`src/rtl/tag_array_pkg.sv`:
```
// Shared widths, SRAM entry layout, controller states and address field helpers for the tag array.
package tag_array_pkg;
    localparam int ADDR_WIDTH  = 32;
    localparam int INDEX_BITS  = 6;
    localparam int OFFSET_BITS = 3;
    localparam int TAG_BITS    = ADDR_WIDTH - INDEX_BITS - OFFSET_BITS;
    localparam int WAY_BITS    = TAG_BITS + 1;
    localparam int NUM_SETS    = 1 << INDEX_BITS;

    typedef struct packed {
        logic                valid;
        logic [TAG_BITS-1:0] tag;
    } way_entry_t;

    typedef enum logic [1:0] {INIT, IDLE, WAIT, RESP} state_t;

    function automatic logic [INDEX_BITS-1:0] get_index(input logic [ADDR_WIDTH-1:0] addr);
        return addr[OFFSET_BITS+INDEX_BITS-1:OFFSET_BITS];
    endfunction

    function automatic logic [TAG_BITS-1:0] get_tag(input logic [ADDR_WIDTH-1:0] addr);
        return addr[ADDR_WIDTH-1:OFFSET_BITS+INDEX_BITS];
    endfunction
endpackage

```
`src/rtl/tag_array_ctrl_if.sv`:
```
// Cache-pipeline lookup/fill handshakes plus the 1RW tag SRAM pins; master = pipeline and macro, slave = controller.
interface tag_array_ctrl_if;
    import tag_array_pkg::*;

    logic                  req_valid;
    logic                  req_ready;
    logic [ADDR_WIDTH-1:0] req_addr;
    logic                  resp_valid;
    logic                  resp_ready;
    logic                  resp_hit;
    logic                  resp_way;
    logic                  resp_victim_way;
    logic                  fill_valid;
    logic                  fill_ready;
    logic [ADDR_WIDTH-1:0] fill_addr;
    logic                  fill_way;
    logic                  init_done;
    logic                  sram_csb0;
    logic                  sram_web0_aL;
    logic [1:0]            sram_wmask0;
    logic [INDEX_BITS-1:0] sram_addr0;
    logic [2*WAY_BITS-1:0] sram_din0;
    logic [2*WAY_BITS-1:0] sram_dout0;

    modport master (
        output req_valid, req_addr, resp_ready, fill_valid, fill_addr, fill_way, sram_dout0,
        input  req_ready, resp_valid, resp_hit, resp_way, resp_victim_way, fill_ready, init_done,
               sram_csb0, sram_web0_aL, sram_wmask0, sram_addr0, sram_din0
    );

    modport slave (
        input  req_valid, req_addr, resp_ready, fill_valid, fill_addr, fill_way, sram_dout0,
        output req_ready, resp_valid, resp_hit, resp_way, resp_victim_way, fill_ready, init_done,
               sram_csb0, sram_web0_aL, sram_wmask0, sram_addr0, sram_din0
    );
endinterface

```
`src/rtl/tag_way_compare.sv`:
```
// Splits a 2-way SRAM line into entries and reports per-way valid and tag match; purely combinational.
module tag_way_compare
    import tag_array_pkg::*;
(
    input  logic [2*WAY_BITS-1:0] i_line,
    input  logic [TAG_BITS-1:0]   i_tag,
    output logic [1:0]            o_hit,
    output logic [1:0]            o_valid
);
    for (genvar w = 0; w < 2; w++) begin : g_way
        way_entry_t w_ent;
        assign w_ent      = i_line[w*WAY_BITS +: WAY_BITS];
        assign o_valid[w] = w_ent.valid;
        assign o_hit[w]   = w_ent.valid && (w_ent.tag == i_tag);
    end
endmodule

```
`src/rtl/tag_array_ctrl.sv`:
```
// Tag SRAM initiator: clears all sets after reset, serves lookups with hit/way/LRU victim, writes fills (fill wins).
// Result valid two cycles after accept and held until resp_ready; no lookup or fill is taken while a result is pending.
module tag_array_ctrl
    import tag_array_pkg::*;
(
    input  logic            clk,
    input  logic            rst,
    tag_array_ctrl_if.slave bus
);
    state_t                r_state;
    logic [INDEX_BITS-1:0] r_cnt;
    logic [INDEX_BITS-1:0] r_idx;
    logic [TAG_BITS-1:0]   r_tag;
    logic [NUM_SETS-1:0]   r_lru;
    logic                  r_resp_valid;
    logic                  r_resp_hit;
    logic                  r_resp_way;
    logic                  r_resp_victim;
    logic                  r_init_done;

    logic                  w_fill_go;
    logic                  w_req_go;
    logic [INDEX_BITS-1:0] w_fill_idx;
    logic [INDEX_BITS-1:0] w_req_idx;
    way_entry_t            w_fill_ent;
    logic [1:0]            w_hit;
    logic [1:0]            w_valid;
    logic                  w_hit_way;
    logic                  w_victim;

    assign w_fill_go  = (r_state == IDLE) && bus.fill_valid;
    assign w_req_go   = (r_state == IDLE) && !bus.fill_valid && bus.req_valid;
    assign w_fill_idx = get_index(bus.fill_addr);
    assign w_req_idx  = get_index(bus.req_addr);
    assign w_fill_ent = '{valid: 1'b1, tag: get_tag(bus.fill_addr)};

    tag_way_compare u_cmp (
        .i_line  (bus.sram_dout0),
        .i_tag   (r_tag),
        .o_hit   (w_hit),
        .o_valid (w_valid)
    );

    // A double hit resolves to way 0; victim prefers an empty way before consulting LRU.
    assign w_hit_way = !w_hit[0] && w_hit[1];
    assign w_victim  = !w_valid[0] ? 1'b0 : (!w_valid[1] ? 1'b1 : r_lru[r_idx]);

    always_comb begin
        bus.sram_csb0    = 1'b1;
        bus.sram_web0_aL = 1'b1;
        bus.sram_wmask0  = '0;
        bus.sram_addr0   = '0;
        bus.sram_din0    = '0;
        if (!rst && r_state == INIT) begin
            bus.sram_csb0    = 1'b0;
            bus.sram_web0_aL = 1'b0;
            bus.sram_wmask0  = 2'b11;
            bus.sram_addr0   = r_cnt;
        end else if (w_fill_go) begin
            bus.sram_csb0    = 1'b0;
            bus.sram_web0_aL = 1'b0;
            bus.sram_wmask0  = bus.fill_way ? 2'b10 : 2'b01;
            bus.sram_addr0   = w_fill_idx;
            bus.sram_din0    = {w_fill_ent, w_fill_ent};
        end else if (w_req_go) begin
            bus.sram_csb0    = 1'b0;
            bus.sram_addr0   = w_req_idx;
        end
    end

    always_ff @(posedge clk or posedge rst) begin
        if (rst) begin
            r_state       <= INIT;
            r_cnt         <= '0;
            r_idx         <= '0;
            r_tag         <= '0;
            r_lru         <= '0;
            r_resp_valid  <= 1'b0;
            r_resp_hit    <= 1'b0;
            r_resp_way    <= 1'b0;
            r_resp_victim <= 1'b0;
            r_init_done   <= 1'b0;
        end else begin
            case (r_state)
                INIT: begin
                    r_cnt <= r_cnt + INDEX_BITS'(1);
                    if (&r_cnt) begin
                        r_state     <= IDLE;
                        r_init_done <= 1'b1;
                    end
                end
                IDLE: begin
                    if (w_fill_go) begin
                        r_lru[w_fill_idx] <= ~bus.fill_way;
                    end else if (w_req_go) begin
                        r_idx   <= w_req_idx;
                        r_tag   <= get_tag(bus.req_addr);
                        r_state <= WAIT;
                    end
                end
                // Read data is only valid at this edge; it goes undefined right after.
                WAIT: begin
                    r_resp_hit    <= |w_hit;
                    r_resp_way    <= w_hit_way;
                    r_resp_victim <= w_victim;
                    r_resp_valid  <= 1'b1;
                    if (|w_hit) begin
                        r_lru[r_idx] <= ~w_hit_way;
                    end
                    r_state <= RESP;
                end
                RESP: begin
                    if (bus.resp_ready) begin
                        r_resp_valid <= 1'b0;
                        r_state      <= IDLE;
                    end
                end
                default: r_state <= INIT;
            endcase
        end
    end

    assign bus.req_ready       = w_req_go;
    assign bus.fill_ready      = w_fill_go;
    assign bus.resp_valid      = r_resp_valid;
    assign bus.resp_hit        = r_resp_hit;
    assign bus.resp_way        = r_resp_way;
    assign bus.resp_victim_way = r_resp_victim;
    assign bus.init_done       = r_init_done;
endmodule

```
`src/flat_wrapper.sv`:
```
// flat-port wrapper written by rule: the top's interface ports become plain ports
module tag_array_ctrl_flat import tag_array_pkg::*;
  (clk, rst, bus_req_valid, bus_req_addr, bus_resp_ready, bus_fill_valid, bus_fill_addr, bus_fill_way, bus_sram_dout0, bus_req_ready, bus_resp_valid, bus_resp_hit, bus_resp_way, bus_resp_victim_way, bus_fill_ready, bus_init_done, bus_sram_csb0, bus_sram_web0_aL, bus_sram_wmask0, bus_sram_addr0, bus_sram_din0);
  tag_array_ctrl_if bus_i ();
  input  logic clk;
  input  logic rst;
  input wire logic [$bits(bus_i.req_valid)-1:0] bus_req_valid;
  input wire logic [$bits(bus_i.req_addr)-1:0] bus_req_addr;
  input wire logic [$bits(bus_i.resp_ready)-1:0] bus_resp_ready;
  input wire logic [$bits(bus_i.fill_valid)-1:0] bus_fill_valid;
  input wire logic [$bits(bus_i.fill_addr)-1:0] bus_fill_addr;
  input wire logic [$bits(bus_i.fill_way)-1:0] bus_fill_way;
  input wire logic [$bits(bus_i.sram_dout0)-1:0] bus_sram_dout0;
  output wire logic [$bits(bus_i.req_ready)-1:0] bus_req_ready;
  output wire logic [$bits(bus_i.resp_valid)-1:0] bus_resp_valid;
  output wire logic [$bits(bus_i.resp_hit)-1:0] bus_resp_hit;
  output wire logic [$bits(bus_i.resp_way)-1:0] bus_resp_way;
  output wire logic [$bits(bus_i.resp_victim_way)-1:0] bus_resp_victim_way;
  output wire logic [$bits(bus_i.fill_ready)-1:0] bus_fill_ready;
  output wire logic [$bits(bus_i.init_done)-1:0] bus_init_done;
  output wire logic [$bits(bus_i.sram_csb0)-1:0] bus_sram_csb0;
  output wire logic [$bits(bus_i.sram_web0_aL)-1:0] bus_sram_web0_aL;
  output wire logic [$bits(bus_i.sram_wmask0)-1:0] bus_sram_wmask0;
  output wire logic [$bits(bus_i.sram_addr0)-1:0] bus_sram_addr0;
  output wire logic [$bits(bus_i.sram_din0)-1:0] bus_sram_din0;
  assign bus_i.req_valid = bus_req_valid;
  assign bus_i.req_addr = bus_req_addr;
  assign bus_i.resp_ready = bus_resp_ready;
  assign bus_i.fill_valid = bus_fill_valid;
  assign bus_i.fill_addr = bus_fill_addr;
  assign bus_i.fill_way = bus_fill_way;
  assign bus_i.sram_dout0 = bus_sram_dout0;
  assign bus_req_ready = bus_i.req_ready;
  assign bus_resp_valid = bus_i.resp_valid;
  assign bus_resp_hit = bus_i.resp_hit;
  assign bus_resp_way = bus_i.resp_way;
  assign bus_resp_victim_way = bus_i.resp_victim_way;
  assign bus_fill_ready = bus_i.fill_ready;
  assign bus_init_done = bus_i.init_done;
  assign bus_sram_csb0 = bus_i.sram_csb0;
  assign bus_sram_web0_aL = bus_i.sram_web0_aL;
  assign bus_sram_wmask0 = bus_i.sram_wmask0;
  assign bus_sram_addr0 = bus_i.sram_addr0;
  assign bus_sram_din0 = bus_i.sram_din0;
  tag_array_ctrl u_core (.clk(clk), .rst(rst), .bus(bus_i));
endmodule
```
`config.mk`:
```
export PLATFORM = asap7
export DESIGN_NAME = tag_array_ctrl_flat
export DESIGN_NICKNAME = d
export VERILOG_FILES = /design/src/rtl/tag_array_pkg.sv /design/src/rtl/tag_array_ctrl_if.sv /design/src/rtl/tag_way_compare.sv /design/src/rtl/tag_array_ctrl.sv /design/src/flat_wrapper.sv
export SDC_FILE = /design/constraint.sdc
export NUM_CORES = 1
export LEC_CHECK = 0
export ABC_AREA = 1
export ABC_CLOCK_PERIOD_IN_PS = 960
export BUFFER_PORTS_ARGS = -buffer_cell BUFx4_ASAP7_75t_R
export CORE_AREA = 1.2 1.2 20.8 21
export CORNER = WC
export CTS_CLUSTER_DIAMETER = 5
export CTS_CLUSTER_SIZE = 20
export DETAILED_ROUTE_END_ITERATION = 10
export DIE_AREA = 0 0 22 22.2
export GPL_ROUTABILITY_DRIVEN = 0
export PLACE_DENSITY = 0.68
export SLEW_MARGIN = 10
export SYNTH_ARGS = -nofsm -noshare
export SYNTH_HDL_FRONTEND = slang
export SYNTH_SLANG_ARGS = --single-unit
export TNS_END_PERCENT = 30
```
`constraint.sdc`:
```
# times in ps, capacitances in fF
create_clock -name clk -period 960 [get_ports clk]
set_input_delay 144 -clock clk [delete_from_list [all_inputs] [get_ports clk]]
set_output_delay 144 -clock clk [all_outputs]
set_load 1 [all_outputs]
```
==> impl_results.md, run 1 <==
- Max-slew violations: 0
- Slew headroom: 18.03%
- Number of global-route vias before repair: approximately 12000
- Fin Setup TNS: 0 ps
- Setup ws final: 158.2 ps
- Placement Setup Slack: 282.1 ps
- Worst Path Required: 816 ps
- # hold bufs at CTS: 0
- PwrDens: 3045 nW/um^2
- Sequential area share after synthesis: 23.71%
- Cell leakage power: 2101 nW
- Residual overflow from global routing: 0
- Post-route cell area: 187.4 um^2
- Final Skew: 10.88 ps
- Worst Hold Class: in2async
- Synth Register Bits: 106
- Fraction of layout cells with a size suffix above 1: 22.92%
- Clock Latency Late Sink: 111 ps
- Via count: about 13000
- DRT antenna net count: 0
- Worst setup SP type: flip-flop
- Die area: 488.4 um^2
- Worst IR drop on VDD: 0.001021 V
- Clock Pin Slew Worst Setup and Hold Paths: 53 ps
- Input/output buffers: 176
- Most used DFF post-synth: DFFASRHQNx1
- DP Area: 184.9 um^2
- Overall Global Routing Usage: 10.77%
- Post-synthesis instance total: 1526
- Area grow syn2layout: 10.56%
- Placed wire-length estimate: 3158 um
- Post-synth top area share: 23.71%
- Drt drc: 0
- Placed cells: 1838
- H-tree depth: 3
- DRT Pass-1 Iters: 4
- Number of setup violations in the final report: 0
- Fill count: 2036
- Max_cap viols: 0
- Mapped Area: 169.5 um^2
- DR WL/cell: 2.329 um
- Post-CTS sizing: 0
- Finished Core Util: about half
- CTS Sinks: 106
- Final min period: 801.8 ps
- Final wirelength: about 4300 um
- Deepest clock path buffer count: 2
- Yosys cell types: 36
- Ys Warns: 1
- 1st-iter DRT viols: 216
- Final worst-path cycle share: 83.53%
- CP endpoint kind: output pin
- Yosys top cell by area: DFFASRHQNx1
- CORE AREA: 380.0 um^2
- CTS tree: done
- Top post-synthesis cells by area: DFFASRHQNx1 (24%), NAND2x1 (10%), OAI21x1 (10%)
- First-pass GRT wire length: 6622 um
- Largest net degree at the start of global routing: 72
- # IOs: 183
- Mean Syn Cell Area: 0.1111 um^2
- Result of the run: finished, final reports clean
- # rows: roughly 70
- RSZ-0062 raised after global routing: false
- Critical path class: reg2out
- Vias per inst: 7.267
- Asr flop ratio synth: 100.0%
- Crit path DAT: ~660 ps
- Die Ht: 22.20 um
- Starting density of the core: 44.60%
- Die width: 22 um
- Worst slew pin tran: 262.3 ps
- Final Hold Vio Count: 0
- Ant diodes: 0
- Critical Path Fanout Max: 24
- Post-layout nets: 1823
- Highest clock rate: 1247 MHz
- CTS buffer count: 9
- Post-CTS setup buffers: 0
- Finished Layout Cells: 1854
- CTS root buf: BUFx4
==> metal layers <==
metal	vias to the layer above	wire, um	track usage (%)	share of wire (%)
M1	5107	-	-	-
M2	7305	1561	24.56	36
M3	936	2138	22.05	50
M4	125	511	3.506	12
M5	0	106	2.203	2.5
M6	0	0	0	0
M7	-	0	0	0
==> sequential cells by signal, summed over array words and instances (netlist names) <==
signal                      count
u_core.bus.init_done            1
u_core.bus.resp_hit             1
u_core.bus.resp_valid           1
u_core.bus.resp_victim_way      1
u_core.bus.resp_way             1
u_core.r_cnt                    6
u_core.r_idx                    6
u_core.r_lru                   64
u_core.r_state                  2
u_core.r_tag                   23
==> cells in the mapped netlist, types with 7 or more instances <==
| library cell | n |
|---|---|
| INVx1 | 247 |
| NAND2x2 | 16 |
| NOR3x1 | 7 |
| NOR2x1 | 120 |
| NAND2x1 | 201 |
| AOI21x1 | 83 |
| BUFx12f | 13 |
| BUFx6f | 10 |
| NOR2x2 | 8 |
| AND2x2 | 38 |
| OAI22x1 | 8 |
| XOR2x2 | 17 |
| NAND3x1 | 15 |
| OAI21x1 | 145 |
| AO21x1 | 51 |
| OR3x1 | 21 |
| DFFASRHQNx1 | 106 |
| AND3x1 | 188 |
| OR2x2 | 7 |
| BUFx2 | 97 |
| OA21x2 | 82 |
==> through the flow <==
stage | hold WS, ps | power, mW
3_5_place_dp | 83.77 | 0.5097
3_3_place_gp | 83.77 | 0.5077
4_1_cts | 51.47 | 0.5713
5_1_grt | 47.09 | 0.5927
6_report | 56.79 | 0.5707
2_1_floorplan | 78.42 | 0.4676
==> logic make-up (layout without fill, tap and decap cells) <==
logic type,Yosys count,in the layout,synth area share (%)
other,1,106,0.02581
AOI/OAI and AO/OA,388,388,25.69
and+or+nand+nor,628,628,34.39
DFF,106,106,23.71
buffers and inverters,383,462,14.28
xor gates and xnor gates,20,20,1.901
==> final cells by class <==
type	count	area, um^2	share of cell area, %
clock inverters	6	1.341	0.7158
inverters	251	11.11	5.929
multi-input cells	1036	105.0	56.06
well taps	144	4.199	2.241
flip-flops and latches	106	40.18	21.44
repair buffers	195	19.77	10.55
clock buffers	10	1.094	0.5836
tie cells	106	4.636	2.474
==> critical path: stages, from the launching register on <==
cell	delay [ps]
DFFASRHQNx1	121
INVx1	42
NOR2x1	19
BUFx2	78
AND3x1	111
INVx1	80
AND2x2	52
BUFx4	40
==> worst paths after layout <==
kind                                       from                   end  slack, ps  cells past startpoint
max                           u_core.r_state[1]         bus_sram_csb0        158                      7
max reg2reg                   u_core.r_state[0]      u_core.r_lru[34]        306                      9
min reg2reg                u_core.bus.init_done  u_core.bus.init_done         82                      1
min in group clk               bus_req_addr[19]      u_core.r_tag[10]         66                      2
max in group asynchronous                   rst      u_core.r_lru[26]        714                      3
min                                         rst      u_core.r_tag[15]         57                      2
==> power by group <==
part | switching [mW] | total, mW | internal, mW
combinational | 0.220 | 0.366 | 0.143
clock | 0.0414 | 0.0615 | 0.0201
sequential | 0.0425 | 0.143 | 0.101
total | 0.304 | 0.571 | 0.264
==> cell usage in the layout, fill, tap and decap left out, types with 82 or more instances in the layout <==
cell / count
OAI21x1: 145
OA21x2: 82
NOR2x1: 120
AOI21x1: 83
NAND2x1: 201
INVx1: 245
TIEHIx1: 106
DFFASRHQNx1: 106
BUFx4: 185
AND3x1: 188
(Power assumes the default switching activity.)
==> run 2, diff against run 1 <==
--- a/config.mk
+++ b/config.mk
@@ -6,7 +6,7 @@
 export NUM_CORES = 1
 export LEC_CHECK = 0
 export ABC_AREA = 1
-export ABC_CLOCK_PERIOD_IN_PS = 960
+export ABC_CLOCK_PERIOD_IN_PS = 710
 export BUFFER_PORTS_ARGS = -buffer_cell BUFx4_ASAP7_75t_R
 export CORE_AREA = 1.2 1.2 20.8 21
 export CORNER = WC
==> constraint.sdc (replaced) <==
# times in ps, capacitances in fF
create_clock -name clk -period 710 [get_ports clk]
set_input_delay 106.5 -clock clk [delete_from_list [all_inputs] [get_ports clk]]
set_output_delay 106.5 -clock clk [all_outputs]
set_load 1 [all_outputs]
==> impl_results.md, run 2 (synthesized netlist as in run 1, its figures left out) <==
- Result of the run: finished, final reports clean
- Final wirelength: 4308 um (-0.23%)
- Final Skew: 10.65 ps (-0.2312 ps)
- Top register by number of flip-flops: u_core.r_lru
- Vias per inst: 7.159 (-1.5%)
- Highest clock rate: 1530 MHz
- Fraction of layout cells with a size suffix above 1: 23.37% (+0.45 points)
- Cell leakage power: 2116 nW (+0.69%)
- Top flop regs: u_core.r_lru (64), u_core.r_tag (23)
- 1st-iter DRT viols: 312 (+44%)
- Post-CTS sizing: 0 (unchanged)
- Final worst-path cycle share: slightly above 90%
- Die area: 488.4 um^2 (unchanged)
- Critical Path Fanout Max: 10 (-58%)
- Fin Setup TNS: 0 ps (unchanged)
- Number of setup violations in the final report: 0 (unchanged)
- M4 routed WL: 490 um (-4.1%)
- Final Hold Vio Count: 0 (unchanged)
- CP endpoint kind: output pin
- # IOs: 183 (unchanged)
- Deepest clock path buffer count: 2 (unchanged)
- Worst Path Required: 604 ps (-212 ps)
- Residual overflow from global routing: 0 (unchanged)
- First-pass GRT wire length: 6585 um (-0.56%)
- Max FFs per register: 64 (unchanged)
- CTS tree: done
- DRT Pass-1 Iters: 5 (+1)
- Worst IR drop on VDD: 0.001527 V (+50%)
- Hold slack: 25.83 ps (-30.96 ps)
- Post-route cell area: 188.0 um^2 (+0.35%)
- Placed wire-length estimate: 3219 um (+1.9%)
- Drt drc: 0 (unchanged)
- Ant diodes: 0 (unchanged)
- Area grow syn2layout: 10.95%
- Input/output buffers: 176 (unchanged)
- CTS buffer count: 9 (unchanged)
- Crit path DAT: 547 ps (-111 ps)
- CTS Sinks: 106 (unchanged)
- Overall Global Routing Usage: 10.66% (-0.11 points)
- Post-CTS setup buffers: 0 (unchanged)
- # hold bufs at CTS: 0 (unchanged)
- Die Ht: 22.20 um (unchanged)
- Multi-input logic area: 105.0 um^2 (unchanged)
- Max-slew violations: 0 (unchanged)
- DP Area: 185.7 um^2 (+0.39%)
- Clock Latency Late Sink: 108 ps (-4 ps)
- Crit. Startpoint: u_core.r_state[1]
- DRT antenna net count: 0 (unchanged)
- Via count: 13340 (-0.96%)
- Largest net degree at the start of global routing: 69 (-4.2%)
- DR WL/cell: 2.311 um (-0.77%)
- WL M2: 1517 um (-2.8%)
- Final min period: 653.5 ps
- M3 WL: 2185 um (+2.2%)
- Worst setup SP type: flip-flop
- Worst Hold Class: in2async
- Most frequent cells in the layout: INVx1 (245), NAND2x1 (201), AND3x1 (188), BUFx4 (185), OAI21x1 (145)
- H-tree depth: 3 (unchanged)
- Fill count: 2109 (+3.6%)
- Clock Pin Slew Worst Setup and Hold Paths: 52 ps (about the same)
- # rows: 72 (unchanged)
- PwrDens: 4100 nW/um^2 (+35%)
- Worst slew pin tran: 282.1 ps (+19.77 ps)
- Die width: 22 um (unchanged)
- Placement Setup Slack: 129.1 ps (-153.0 ps)
- RSZ-0062 raised after global routing: false
- Max_cap viols: 0 (unchanged)
- FF+latch area: 40.18 um^2 (unchanged)
- Critical path class: reg2out
- Post-layout nets: 1833 (+0.55%)
- CTS root buf: BUFx4
- Slew headroom: 11.85% (-6.2 points)
- Setup ws final: 56.46 ps (-101.7 ps)
- RR Startpoint: u_core.r_idx[1]
- Starting density of the core: 44.60% (unchanged)
- Most common cell after layout, fill and taps aside: INVx1
- CORE AREA: 380.0 um^2 (unchanged)
- Number of global-route vias before repair: 12330 (+0.92%)
run 2: worst max-delay path: stages (launching register included):
cell	delay, ps
DFFASRHQNx1	120
INVx1	41
NOR2x1	28
AND3x1	86
INVx1	76
AND2x2	51
BUFx4	40
run 2: path summary, 6_finish.rpt:
path | to | slack, ps | depth (start not counted)
max | bus_sram_csb0 | 56 | 6
min | u_core.r_tag[12] | 26 | 2
max reg2reg | u_core.r_lru[61] | 120 | 6
min reg2reg | u_core.bus.init_done | 80 | 1
max in group asynchronous | u_core.r_lru[47] | 505 | 3
min in group clk | u_core.r_tag[12] | 35 | 2
run 2: through the flow:
stage	utilization [%]	instances	total power, mW
3_5_place_dp	48.86	1848	0.6905
5_1_grt	49.48	1864	0.8011
4_1_cts	49.48	1864	0.7725
3_3_place_gp	48.86	1848	0.6874
6_report	49.48	1864	0.7710
2_1_floorplan	-	1631	0.6315
run 2: power breakdown:
| group | internal (mW) | switching (mW) |
|---|---|---|
| logic | 0.196 | 0.297 |
| registers | 0.136 | 0.0574 |
| clock network | 0.0271 | 0.0556 |
| total | 0.359 | 0.410 |
run 2: layout make-up:
type,count,share of cell area (%)
multi-input cells,1036,55.87
flip-flops and latches,106,21.37
well taps,144,2.233
repair buffers,205,10.89
inverters,251,5.908
clock buffers,10,0.5815
tie cells,106,2.466
clock inverters,6,0.6823
run 2: per-layer routing:
layer	up-vias	part of all wire, %	global-route usage (%)
M1	5127	-	-
M2	7251	35	23.93
M3	843	51	22.40
M4	121	11	3.111
M5	2	2.6	2.194
M6	0	0.023	0
M7	-	0	0
==> run 3, diff against run 2 <==
--- a/config.mk
+++ b/config.mk
@@ -15,6 +15,7 @@
 export DETAILED_ROUTE_END_ITERATION = 10
 export DIE_AREA = 0 0 22 22.2
 export GPL_ROUTABILITY_DRIVEN = 0
+export MAX_ROUTING_LAYER = M5
 export PLACE_DENSITY = 0.68
 export SLEW_MARGIN = 10
 export SYNTH_ARGS = -nofsm -noshare
==> impl_results.md, run 3 (synthesized netlist as in run 1, its figures left out) <==
- Result of the run: finished, final reports clean
- Starting density of the core: 44.60% (unchanged)
- Crit path DAT: 546 ps (about the same)
- Post-CTS sizing: 0 (unchanged)
- Top flop regs: u_core.r_lru (64), u_core.r_tag (23)
- Post-route cell area: 187.8 um^2 (-0.12%)
- 1st-iter DRT viols: 285 (-8.7%)
- Cell leakage power: 2115 nW (about the same)
- Ant diodes: 0 (unchanged)
- Final min period: 652.7 ps (-0.8764 ps)
- Final Skew: 10.69 ps (+0.04230 ps)
- H-tree depth: 3 (unchanged)
- Overall Global Routing Usage: 13.79% (+3.1 points)
- Clock Latency Late Sink: 107 ps (about the same)
- FF+latch area: 40.18 um^2 (unchanged)
- DP Area: 185.9 um^2 (+0.13%)
- Drt drc: 0 (unchanged)
- Worst Path Required: 604 ps (about the same)
- PwrDens: 4091 nW/um^2 (-0.22%)
- # hold bufs at CTS: 0 (unchanged)
- Fin Setup TNS: 0 ps (unchanged)
- Total Power: 768.4 uW (-0.33%)
- Deepest clock path buffer count: 2 (unchanged)
- Fraction of layout cells with a size suffix above 1: 23.42% (+0.045 points)
- CTS root buf: BUFx4
- Max_cap viols: 0 (unchanged)
- DR WL/cell: 2.298 um (-0.56%)
- # IOs: 183 (unchanged)
- Number of setup violations in the final report: 0 (unchanged)
- Die area: 488.4 um^2 (unchanged)
- Die Ht: 22.20 um (unchanged)
- Critical Path Fanout Max: 9 (-1)
- GRT M2 Usage: 24.44% (+0.51 points)
- # rows: 72 (unchanged)
- Layer with the highest usage: M2
- Final wirelength: 4286 um (-0.51%)
- Max FFs per register: 64 (unchanged)
- Input/output buffers: 176 (unchanged)
- Final Hold Vio Count: 0 (unchanged)
- Via count: 13410 (+0.48%)
- Multi-input logic area: 105.0 um^2 (unchanged)
- Number of global-route vias before repair: 12160 (-1.4%)
- Worst slew pin tran: 265.1 ps (-16.97 ps)
- Most frequent cells in the layout: INVx1 (245), NAND2x1 (201), AND3x1 (188), BUFx4 (185), OAI21x1 (145)
- Highest clock rate: 1532 MHz (+0.13%)
- Slew headroom: 17.16% (+5.3 points)
- Area grow syn2layout: 10.82%
- Largest net degree at the start of global routing: 65 (-5.8%)
- CORE AREA: 380.0 um^2 (unchanged)
- M3 GRT Util: 21.92% (-0.48 points)
- Placed wire-length estimate: 3219 um (about the same)
- Worst setup SP type: flip-flop
- Max-slew violations: 0 (unchanged)
- DRT antenna net count: 0 (unchanged)
- Clock Pin Slew Worst Setup and Hold Paths: 49 ps (-2 ps)
- Residual overflow from global routing: 0 (unchanged)
- Top register by number of flip-flops: u_core.r_lru
- Most common cell after layout, fill and taps aside: INVx1
- CTS buffer count: 9 (unchanged)
- Final worst-path cycle share: 91.92% (-0.12 points)
- Finished Core Util: 49.42% (-0.057 points)
- Post-layout nets: 1835 (+0.11%)
- First-pass GRT wire length: 6516 um (-1.0%)
- Worst IR drop on VDD: 0.001591 V (+4.2%)
- Critical path class: reg2out
- Fill count: 2076 (-1.6%)
- Vias per inst: 7.189 (+0.43%)
- Die width: 22 um (unchanged)
- RSZ-0062 raised after global routing: false
- Post-CTS setup buffers: 0 (unchanged)
- CTS tree: done
- M4 global-route usage: 2.549% (-0.56 points)
- Worst Hold Class: in2async
- CP endpoint kind: output pin
- DRT Pass-1 Iters: 4 (-1)
- CTS Sinks: 106 (unchanged)
==> run 3: path summary, 6_finish.rpt <==
kind	startpoint	end	slack (ps)	cells after the start
worst max-delay path	u_core.r_state[1]	bus_sram_csb0	57	6
worst min-delay path	rst	u_core.r_tag[16]	21	2
worst max register to register	u_core.r_tag[3]	u_core.r_lru[14]	101	12
worst min register to register	u_core.bus.init_done	u_core.bus.init_done	81	1
max in group asynchronous	rst	u_core.r_lru[60]	495	3
min in group clk	bus_req_addr[16]	u_core.r_tag[7]	35	2
==> run 3: worst max-delay path: stages (launching register included) <==
cell,delay (ps)
DFFASRHQNx1,120
INVx1,42
NOR2x1,26
AND3x1,81
INVx1,80
AND2x2,53
BUFx4,40
==> run 3: stage by stage <==
stage,setup WS (ps),std cells,hold WS [ps]
after floorplan,37.74,1631,78.42
after global placement,110.1,1850,81.67
after detailed placement,104.5,1850,82.82
after CTS,56.38,1865,15.85
after global routing,31.15,1865,11.70
final,57.33,1865,21.32
==> run 3: cell type report <==
cell class,instances,share of cell area [%]
Multi-Input combinational cell,1036,55.93
Timing Repair Buffer,207,11.03
Sequential cell,106,21.39
Clock inverter,4,0.4580
Clock buffer,11,0.5667
Tie cell,106,2.469
Tap cell,144,2.236
Inverter,251,5.915
==> run 3: per-layer routing <==
metal,wire [um],up-vias
M6,0,0
M7,0,-
M5,134,0
M1,-,5129
M3,2129,884
M2,1567,7270
M4,456,125
==> run 3: power by group <==
group	total, mW	internal (mW)	switching, mW
clock	0.0761	0.0236	0.0525
sequential	0.191	0.136	0.0549
combinational	0.501	0.200	0.299
total	0.768	0.360	0.407
